==> src/rtl/serial_subtractor_if.sv <==
// Operand/result handshake bundle for serial_subtractor.
// Valid/ready: a transfer happens on a rising edge where valid && ready; the producer holds data stable while valid is high and ready is low.
interface serial_subtractor_if #(
    parameter int WIDTH = 8
);
    logic             in_valid;
    logic             in_ready;
    logic [WIDTH-1:0] a;
    logic [WIDTH-1:0] b;
    logic             bin;
    logic             out_valid;
    logic             out_ready;
    logic [WIDTH-1:0] diff;
    logic             bout;
    logic             busy;

    modport master (
        output in_valid, a, b, bin, out_ready,
        input  in_ready, out_valid, diff, bout, busy
    );

    modport slave (
        input  in_valid, a, b, bin, out_ready,
        output in_ready, out_valid, diff, bout, busy
    );
endinterface

==> src/rtl/serial_subtractor.sv <==
// Bit-serial unsigned subtractor: diff = (a - b - bin) mod 2^WIDTH, one bit per clock, LSB first.
// Results land in a separate output register so diff/bout only change when an operation completes.
module serial_subtractor #(
    parameter int WIDTH = 8
) (
    input  logic                clk,
    input  logic                rst_n,
    serial_subtractor_if.slave  bus,
    output logic [1:0]          o_dbg_state
);
    localparam int CW = $clog2(WIDTH);

    generate
        if (WIDTH < 2 || WIDTH > 32) begin : g_bad_width
            $error("serial_subtractor: WIDTH must be in 2..32");
        end
    endgenerate

    typedef enum logic [1:0] {
        S_IDLE = 2'd0,
        S_RUN  = 2'd1,
        S_DONE = 2'd2
    } state_t;

    state_t           r_state;
    state_t           w_state_next;

    logic [WIDTH-1:0] r_a;
    logic [WIDTH-1:0] r_b;
    logic [WIDTH-1:0] r_res;
    logic [WIDTH-1:0] r_diff;
    logic             r_br;
    logic             r_bout;
    logic [CW-1:0]    r_cnt;

    logic             w_accept;
    logic             w_last;
    logic             w_ai;
    logic             w_bi;
    logic             w_d;
    logic             w_br_next;
    logic [WIDTH-1:0] w_res_next;

    assign w_accept   = (r_state == S_IDLE) && bus.in_valid;
    assign w_last     = (r_cnt == CW'(WIDTH - 1));
    assign w_ai       = r_a[0];
    assign w_bi       = r_b[0];
    assign w_d        = w_ai ^ w_bi ^ r_br;
    assign w_br_next  = (~w_ai & w_bi) | (~(w_ai ^ w_bi) & r_br);
    // Difference bits enter at the MSB so bit 0 reaches position 0 after WIDTH shifts.
    assign w_res_next = {w_d, r_res[WIDTH-1:1]};

    always_comb begin
        w_state_next = r_state;
        case (r_state)
            S_IDLE:  if (w_accept)      w_state_next = S_RUN;
            S_RUN:   if (w_last)        w_state_next = S_DONE;
            S_DONE:  if (bus.out_ready) w_state_next = S_IDLE;
            default:                    w_state_next = S_IDLE;
        endcase
    end

    always_ff @(posedge clk or negedge rst_n) begin
        if (!rst_n) begin
            r_state <= S_IDLE;
        end else begin
            r_state <= w_state_next;
        end
    end

    always_ff @(posedge clk or negedge rst_n) begin
        if (!rst_n) begin
            r_a    <= '0;
            r_b    <= '0;
            r_res  <= '0;
            r_br   <= 1'b0;
            r_cnt  <= '0;
            r_diff <= '0;
            r_bout <= 1'b0;
        end else begin
            case (r_state)
                S_IDLE: begin
                    if (w_accept) begin
                        r_a   <= bus.a;
                        r_b   <= bus.b;
                        r_br  <= bus.bin;
                        r_cnt <= '0;
                        r_res <= '0;
                    end
                end
                S_RUN: begin
                    r_a   <= r_a >> 1;
                    r_b   <= r_b >> 1;
                    r_br  <= w_br_next;
                    r_res <= w_res_next;
                    // Counter parks on WIDTH-1; its value is meaningless outside RUN.
                    if (w_last) begin
                        r_diff <= w_res_next;
                        r_bout <= w_br_next;
                    end else begin
                        r_cnt <= r_cnt + 1'b1;
                    end
                end
                default: begin
                end
            endcase
        end
    end

    assign bus.in_ready  = (r_state == S_IDLE);
    assign bus.busy      = (r_state == S_RUN);
    assign bus.out_valid = (r_state == S_DONE);
    assign bus.diff      = r_diff;
    assign bus.bout      = r_bout;
    assign o_dbg_state   = r_state;

    a_one_phase: assert property (@(posedge clk) disable iff (!rst_n)
        $onehot({bus.in_ready, bus.busy, bus.out_valid}));

    a_hold_done: assert property (@(posedge clk) disable iff (!rst_n)
        (bus.out_valid && !bus.out_ready) |=> (bus.out_valid && $stable(bus.diff) && $stable(bus.bout)));
endmodule

==> src/flat_wrapper.sv <==
// flat-port wrapper written by rule: the top's interface ports become plain ports
module serial_subtractor_flat 
#(
    parameter int WIDTH = 8
)
  (clk, rst_n, o_dbg_state, bus_in_valid, bus_a, bus_b, bus_bin, bus_out_ready, bus_in_ready, bus_out_valid, bus_diff, bus_bout, bus_busy);
  serial_subtractor_if #(.WIDTH(WIDTH)) bus_i ();
  input  logic clk;
  input  logic rst_n;
  output logic [1:0] o_dbg_state;
  input wire logic [$bits(bus_i.in_valid)-1:0] bus_in_valid;
  input wire logic [$bits(bus_i.a)-1:0] bus_a;
  input wire logic [$bits(bus_i.b)-1:0] bus_b;
  input wire logic [$bits(bus_i.bin)-1:0] bus_bin;
  input wire logic [$bits(bus_i.out_ready)-1:0] bus_out_ready;
  output wire logic [$bits(bus_i.in_ready)-1:0] bus_in_ready;
  output wire logic [$bits(bus_i.out_valid)-1:0] bus_out_valid;
  output wire logic [$bits(bus_i.diff)-1:0] bus_diff;
  output wire logic [$bits(bus_i.bout)-1:0] bus_bout;
  output wire logic [$bits(bus_i.busy)-1:0] bus_busy;
  assign bus_i.in_valid = bus_in_valid;
  assign bus_i.a = bus_a;
  assign bus_i.b = bus_b;
  assign bus_i.bin = bus_bin;
  assign bus_i.out_ready = bus_out_ready;
  assign bus_in_ready = bus_i.in_ready;
  assign bus_out_valid = bus_i.out_valid;
  assign bus_diff = bus_i.diff;
  assign bus_bout = bus_i.bout;
  assign bus_busy = bus_i.busy;
  serial_subtractor #(.WIDTH(WIDTH)) u_core (.clk(clk), .rst_n(rst_n), .bus(bus_i), .o_dbg_state(o_dbg_state));
endmodule
==> config.mk <==
export PLATFORM = ihp-sg13g2
export DESIGN_NAME = serial_subtractor_flat
export DESIGN_NICKNAME = d
export VERILOG_FILES = /design/src/rtl/serial_subtractor_if.sv /design/src/rtl/serial_subtractor.sv /design/src/flat_wrapper.sv
export SDC_FILE = /design/constraint.sdc
export NUM_CORES = 1
export LEC_CHECK = 0
export ABC_AREA = 1
export BUFFER_PORTS_ARGS = -buffer_cell sg13g2_buf_2
export CORE_MARGIN = 18
export CORE_UTILIZATION = 45
export DETAILED_ROUTE_END_ITERATION = 6
export GPL_TIMING_DRIVEN = 0
export PLACE_DENSITY = 0.76
export SYNTH_ARGS = -nofsm -noshare
export SYNTH_HDL_FRONTEND = slang
export SYNTH_SLANG_ARGS = --single-unit
==> constraint.sdc <==
create_clock -name clk -period 1 [get_ports clk]
set_input_delay 0.1 -clock clk [delete_from_list [all_inputs] [get_ports clk]]
set_output_delay 0.1 -clock clk [all_outputs]
set_load 0.01 [all_outputs]
* Word level (Yosys, flattened, before mapping)
Cells that the tools add are included.
Operators by class: equal/unequal tests 7, multiplexer cells 15, bitwise logic cells 7, add/sub/neg operators 1, reductions and logical operators 7
Operator list (count):
- $pmux W8 S2 | 3
- $mux W8 | 3
- $mux W2 | 3
- $mux W3 | 2
- $pmux W2 S3 | 1
- $pmux W3 S2 | 1
- $reduce_and A3 Y1 | 2
- $ne A2 B1 Y1 const B | 2
- $ne A2 B2 Y1 const B | 2
- $reduce_and A2 Y1 | 2
- $add A3 B1 Y3 const B | 1
- $eq A3 B3 Y1 const B | 1
- $and A1 B1 Y1 | 2
- $eq A2 B1 Y1 const B | 1
- $eq A2 B2 Y1 const B | 1
- $logic_not A2 Y1 | 1
- $not A1 Y1 | 2
- $pmux W1 S2 | 1
- $reduce_bool A2 Y1 | 1
- $xor A1 B1 Y1 | 2
- $logic_and A1 B1 Y1 | 1
- $mux W1 | 1
- $or A1 B1 Y1 | 1
Storage, ports and cells: output and inout bits 14, input bits 21, register bits after elaboration 39, logic and storage cells 45

* Longest topological paths before layout
Gate-level depths: netlist of run 1.
word-level depth 5, gate-level depth with buffers 7

* Worst setup path after synthesis of run 1
No wires, ideal clock.
path type flip-flop to flip-flop, start point reg u_core.r_state[1], in the netlist u_core.o_dbg_state[1], end point reg u_core.r_b[3], buffers on the path 2, arrival time 0.710 ns, setup slack 0.166 ns, required time 0.876 ns, cell stages (with the launch flop) 8, path through dfrbpq_1 -> inv_4 -> nand2_2 -> buf_8 -> nand2_2 -> buf_8 -> nor2_1 -> a21oi_1
Between the ends: cells in the longest elaborated chain, start to end 4, elaborated cells on any way between the ends 7, those cells by class eq/ne: 2; mux: 1; reduce/logical: 4
Ends and longest elaborated chain:
- start, declared | RTL line serial_subtractor.sv:25 | state_t r_state;
- start signal, assigned | RTL line serial_subtractor.sv:67 | r_state <= w_state_next;
- $logic_not A2 Y1 | RTL line serial_subtractor.sv:44, serial_subtractor.sv:81
- $logic_and A1 B1 Y1 | RTL line serial_subtractor.sv:44 | assign w_accept = (r_state == S_IDLE) && bus.in_valid;
- $ne A2 B1 Y1 (no line)
- $reduce_and A2 Y1 (no line)
- end signal, assigned | RTL line serial_subtractor.sv:85 | r_b <= bus.b;
- end signal, assigned | RTL line serial_subtractor.sv:93 | r_b <= r_b >> 1;
- end, declared | RTL line serial_subtractor.sv:29 | logic [WIDTH-1:0] r_b;
Parallel ways exist; a longest one is shown, timed or not. A chain may end at the register's enable or synchronous reset.

* Worst setup path after layout of run 1
start point reg u_core.r_state[1], in the netlist u_core.o_dbg_state[1], end point reg u_core.r_res[4]
Between the ends: cells in the longest elaborated chain, start to end 4, elaborated cells on any way between the ends 7, those cells by class eq/ne: 2; mux: 1; reduce/logical: 4
Ends and longest elaborated chain:
- $logic_not A2 Y1 | RTL line serial_subtractor.sv:44, serial_subtractor.sv:81
- $logic_and A1 B1 Y1 | RTL line serial_subtractor.sv:44
- $ne A2 B1 Y1 (no line)
- $reduce_and A2 Y1 (no line)
- end signal, assigned | RTL line serial_subtractor.sv:95 | r_res <= w_res_next;
- end, declared | RTL line serial_subtractor.sv:30 | logic [WIDTH-1:0] r_res;
Parallel ways exist; a longest one is shown, timed or not.

==> reports/qor.yml, run 1 <==
outcome:
  outcome: "finished clean"
power:
  powerDensity_mw_per_mm2: 1530
  power.leakage_nw: 190
  ir_worst_vdd_mv: 16.0
logic_synthesis:
  ys_warn_count: 1
  synth_flop_cell: "dfrbpq_1"
  synthDominantCellAreaShare: 0.593
  synth_cell_types: 15
  ys_ff_latch: 38
  syn_inst: 192
  synth_top_cell_by_area: "dfrbpq_1"
  netlist_top_cells_area: "dfrbpq_1 (59%), nand2_1 (14%), o21ai_1 (6.6%)"
  synth_fp_nets: 213
  yosysSeqAreaShare: 0.593
  synth.most_common_cell: "nand2_1"
  synth_common_cells: "nand2_1 (62), dfrbpq_1 (38), o21ai_1 (23)"
  syn_area_per_cell_um2: 16.4
  synth_area_mm2: 0.00314
floorplan:
  die_w_um: 120
  start_util: 0.476
  die-area_mm2: 0.0143
  n_tap_cell: 0
  ios: 35
  rows: 21
  fp.coreArea_mm2: 0.00659
  die_h_um: 120
global_route:
  antenna_found_initial: 0
  grt_max_degree: 9
  grt_use_total: 0.0595
  overflow: 0
  grt_pass1_vias: 1509
  grt_pass1_wl_um: 9300
hold_path:
  hold_path_class: "input pin to register"
timing:
  hold_violations: 0
  finalSetupTns_ns: 0
  max-slew-margin-rel: 0.908
  fin_skew_ns: 0.00561
  max_slew.worst_pin.slew_ns: 0.231
  finalCritPeriodShare: 0.958
  fin_ws_ns: 0.0419
  slew_viol_final: 0
  drv_fanout: 0
  period_needed_ns: 0.958
  setup_violations: 0
  clock.fmax_mhz: 1040
routing:
  drt-pass1-iter-count: 4
  wl_per_cell_um: 22.0
  via_count: 1466
  wl_um: 5890
  drc: 0
  antenna_left: 0
  first_iter_violations: 71
  viasPerCell: 5.47
placement:
  place.detailed.hpwl_um: 4170
  pre_cts_ws_ns: -0.397
  portBuffers: 34
  finalWeightedCongestion: 0.457
  place_area_mm2: 0.00356
  dp_cells: 241
job:
  maxCapViolCount: 0
cts:
  clkSinkCount: 38
  hold_buffers: 0
  cts_tree: "done"
  cts.reportedPaths.clkPinSlew_ns: 0.04
  cts_max_level: 3
  cts_buffer_depth: 2
  cts-root-buf: "buf_4"
  clk_latency_ns: 0.22
  cts_made_buffers: 9
setup_path:
  endpoint: "u_core.r_res[4]"
  crit_path_start_kind: "register"
  cp.depth: 9
  cpLargestDelayFamily: "buffers and inverters"
  cp.arrival_ns: 1.05
  worstPathRequired_ns: 1.09
  slowest_delay_ns: 0.20
  critical_path_class: "register to register"
  setup.worst_path.end_class: "register"
  crit_slowest_cell: "dfrbpq_2"
  reg2reg_from: "u_core.o_dbg_state[1]"
  r2r-end: "u_core.r_res[4]"
  r2r_slack_ns: 0.04
  reg2reg_depth: 9
  worstSetupStartpoint: "u_core.o_dbg_state[1]"
  crit_buf_inv: 6
  crit_top_cell: "buf_8"
  worstPathCellList: "inv_4 -> nand2_2 -> buf_8 -> buf_16 -> nand2_2 -> buf_8 -> buf_8 -> buf_16 -> o21ai_1"
  cp_max_fo: 8
final_layout:
  utilization: 0.611
  syn_to_final_growth_pct: 28.1
  drive_gt1_frac: 0.269
  stdcell_area_mm2: 0.00402
  antenna_cells: 0
  stdcell_count: 268
  nets: 289
## registers in the layout (all words and copies together) (netlist names)
name                flops
u_core.r_br             1
u_core.bus.diff         8
u_core.r_b              8
u_core.o_dbg_state      2
u_core.bus.bout         1
u_core.r_res            7
u_core.r_a              8
u_core.r_cnt            3
## what timing repair did
item	4_1_cts	5_1_grt
setup buffers	9	9
cloned	0	0
endpoints found under the setup margin	33	24
resized for setup	26	9
pin swaps	3	6
hold endpoints to repair	0	0
## layer usage
metal	track usage	vias to the layer above	routed length, um
Metal3	0.0868	14	2450
Metal2	0.160	660	3330
Metal4	0	0	111
Metal5	0	-	0
Metal1	-	792	-
## cell families after synthesis
logic type,count (synthesis),synth area share
DFF,38,0.593
AOI/OAI and AO/OA,35,0.101
and+or+nand+nor,94,0.231
buffers and inverters,25,0.0751
## power breakdown
part           switching (mW)  internal [mW]
logic                    1.08           1.12
clock network           0.348          0.336
registers               0.239           3.02
## through the flow
step	power, mW	hold slack (ns)
after floorplan	4.30	0.197
after global placement	4.76	0.265
after detailed placement	4.91	0.280
after CTS	6.06	0.0290
after global routing	6.50	0.0146
final	6.15	0.0349
## cell usage in the layout, fill, tap and decap left out
cell,n
nand2_1,62
buf_2,37
dfrbpq_1,35
o21ai_1,23
buf_1,21
inv_1,16
nor2_1,13
a21oi_1,12
nand3_1,11
buf_4,11
buf_8,8
nand2_2,3
buf_16,3
dfrbpq_2,3
inv_4,2
nand2b_1,2
nor2_2,2
inv_2,2
inv_8,1
nor2b_1,1
## worst min-delay path, cell delays in order
cell and delay, ns:
buf_2 0.06, nand2_1 0.04, o21ai_1 0.04
## worst min path at each step
stage | start | to | cells after the start
after floorplan | rst_n | u_core.bus.bout | 0
after detailed placement | bus_a[7] | u_core.r_a[7] | 3
after global routing | bus_b[7] | u_core.r_b[7] | 3
final | bus_a[7] | u_core.r_a[7] | 3
after CTS | bus_a[7] | u_core.r_a[7] | 3
after global placement | bus_a[7] | u_core.r_a[7] | 3
## layout make-up
class                      instances  area, um^2
multi-input combinational        129        1040
inverter                          19         131
timing repair buffer              65         693
clock buffer                       9         131
fill                             337        2570
sequential                        38        1870
clock inverter                     2        10.9
buffer                             6         149
(Power assumes the default switching activity.)
==> run 2, diff against run 1 <==
- BUFFER_PORTS_ARGS: -buffer_cell sg13g2_buf_2 -> -buffer_cell sg13g2_buf_1
==> run 2 against run 1 <==
Net effect:
- sequential cell count stayed put
- core utilization is 1.5 points lower
- highest routed layer is now Metal5
- register-to-register slack worse by 0.02 ns
- cell area is 2.4% lower
- largest cell class unchanged
- final cell count is 0.37% higher
- clock power is 1% lower
- clock skew is 0.0021 ns lower
- global-route usage is 0.12 points higher
- worst setup slack worse by 0.019 ns
==> reports/qor.yml, run 2 (same netlist as run 1, synthesis figures left out) <==
power:
  power.leakage_nw: 193  # +1.2%
  powerDensity_mw_per_mm2: 1520  # -0.18%
  ir_worst_vdd_mv: 12.1  # -25%
setup_path:
  crit_buf_inv: 6  # unchanged
  worstPathCellList: "inv_4 -> nand2_2 -> buf_8 -> buf_16 -> nand2_2 -> buf_8 -> buf_8 -> buf_8 -> o21ai_1"
  cp.arrival_ns: 1.06  # about the same
  reg2reg_depth: 9  # unchanged
  setup.worst_path.end_class: "register"
  slowest_delay_ns: 0.20  # about the same
  critical_path_class: "register to register"
  cpLargestDelayFamily: "buffers and inverters"
  cp_max_fo: 8  # unchanged
  crit_slowest_cell: "dfrbpq_2"
  worstPathRequired_ns: 1.09  # about the same
  crit_top_cell: "buf_8"
  cp.depth: 9  # unchanged
  crit_path_start_kind: "register"
final_layout:
  antenna_cells: 0  # unchanged
  utilization: 0.596  # -0.0149
  drive_gt1_frac: 0.138  # -0.131
  nets: 290  # +0.35%
  nFillCells: 346  # +2.7%
  syn_to_final_growth_pct: 25.0
  stdcell_area_mm2: 0.00393  # -2.4%
  layout_commonest_cell: "nand2_1"
  final_cell_mix: "nand2_1 (62), buf_1 (57), dfrbpq_1 (35)"
job:
  maxCapViolCount: 0  # unchanged
timing:
  fin_ws_ns: 0.0226  # -0.0193 ns
  clock.fmax_mhz: 1020  # -2.0%
  whs_ns: 0.0306  # -0.00429 ns
  slew_viol_final: 0  # unchanged
  finalCritPeriodShare: 0.977  # +0.0193
  finalSetupTns_ns: 0  # unchanged
  fin_skew_ns: 0.00349  # -0.00212 ns
  max_slew.worst_pin.slew_ns: 0.242  # +0.0109 ns
  period_needed_ns: 0.977  # +0.0193 ns
  hold_violations: 0  # unchanged
  drv_fanout: 0  # unchanged
  max-slew-margin-rel: 0.903  # -0.00434
  setup_violations: 0  # unchanged
cts:
  cts_tree: "done"
  clkSinkCount: 38  # unchanged
  cts_max_level: 3  # unchanged
  cts-root-buf: "buf_4"
  cts_made_buffers: 9  # unchanged
  clk_latency_ns: 0.22  # about the same
  hold_buffers: 0  # unchanged
  cts_buffer_depth: 2  # unchanged
  cts.reportedPaths.clkPinSlew_ns: 0.04  # about the same
floorplan:
  ios: 35  # unchanged
  die_w_um: 120  # unchanged
  start_util: 0.476  # unchanged
  die-area_mm2: 0.0143  # unchanged
  fp.coreArea_mm2: 0.00659  # unchanged
  n_tap_cell: 0  # unchanged
  rows: 21  # unchanged
  die_h_um: 120  # unchanged
placement:
  portBuffers: 34  # unchanged
  finalWeightedCongestion: 0.454  # -0.57%
  pre_cts_ws_ns: -0.434  # -0.0364 ns
  place_area_mm2: 0.00350  # -1.7%
  place.detailed.hpwl_um: 4180  # about the same
routing:
  first_iter_violations: 80  # +13%
  drt-pass1-iter-count: 4  # unchanged
  wl_um: 5920  # +0.58%
  antenna_left: 0  # unchanged
  viasPerCell: 5.43  # -0.64%
  via_count: 1462  # -0.27%
  drc: 0  # unchanged
  wl_metal2_um: 3440  # +3.2%
  route.metal4.wl_um: 205  # +85%
  wl_per_cell_um: 22.0  # +0.20%
  wl_metal3_um: 2280  # -6.9%
hold_path:
  hold_path_class: "input pin to register"
  hold_depth: 3  # unchanged
global_route:
  grt_pass1_vias: 1481  # -1.9%
  overflow: 0  # unchanged
  antenna_found_initial: 0  # unchanged
  grt_pass1_wl_um: 9190  # -1.2%
  grt_max_degree: 9  # unchanged
  grt_use_total: 0.0607  # +0.00116
outcome:
  outcome: "finished clean"
## run 2: metrics by stage
step | total power [mW] | instances
3_5_place_dp | 4.85 | 241
6_report | 5.99 | 269
2_1_floorplan | 4.30 | 192
4_1_cts | 5.95 | 264
5_1_grt | 6.35 | 269
3_3_place_gp | 4.71 | 226
## run 2: timing repair
| action | 4_1_cts | 5_1_grt |
|---|---|---|
| resized for setup | 25 | 6 |
| gates cloned | 0 | 0 |
| pin swaps | 3 | 6 |
| setup buffers | 12 | 7 |
| endpoints found under the setup margin | 33 | 23 |
## run 2: layer usage
layer | GRT usage | vias up | share of wire
Metal5 | 0 | - | 0.00017
Metal2 | 0.171 | 629 | 0.58
Metal3 | 0.0830 | 37 | 0.38
Metal1 | - | 794 | -
Metal4 | 0 | 2 | 0.035
## run 2: cell type report
type | instances | area (um^2) | share of cell area
timing repair buffer | 66 | 624 | 0.159
clock inverter | 2 | 10.9 | 0.00277
buffer | 6 | 127 | 0.0323
multi-input combinational | 129 | 1040 | 0.266
inverter | 19 | 123 | 0.0314
sequential | 38 | 1870 | 0.476
clock buffer | 9 | 131 | 0.0333
## run 2: final timing paths
check | to | slack (ns) | from
min | u_core.r_b[7] | 0.03 | bus_b[7]
min reg2reg | u_core.r_res[2] | 0.29 | u_core.r_res[3]
max reg2reg | u_core.r_res[1] | 0.02 | u_core.o_dbg_state[1]
max | u_core.r_res[1] | 0.02 | u_core.o_dbg_state[1]
min in group asynchronous | u_core.r_b[1] | 0.21 | rst_n
max in group asynchronous | u_core.r_b[7] | 0.47 | rst_n
## run 2: power by group
part	switching, mW	internal (mW)
sequential	0.238	3.02
combinational	1.05	1.00
clock	0.340	0.335
## run 2: tightest hold or removal path, delay by kind of cell
kind,cells,cell delay [ns]
compound gates,1,0.04
simple gates,1,0.03
buf+inv,1,0.05
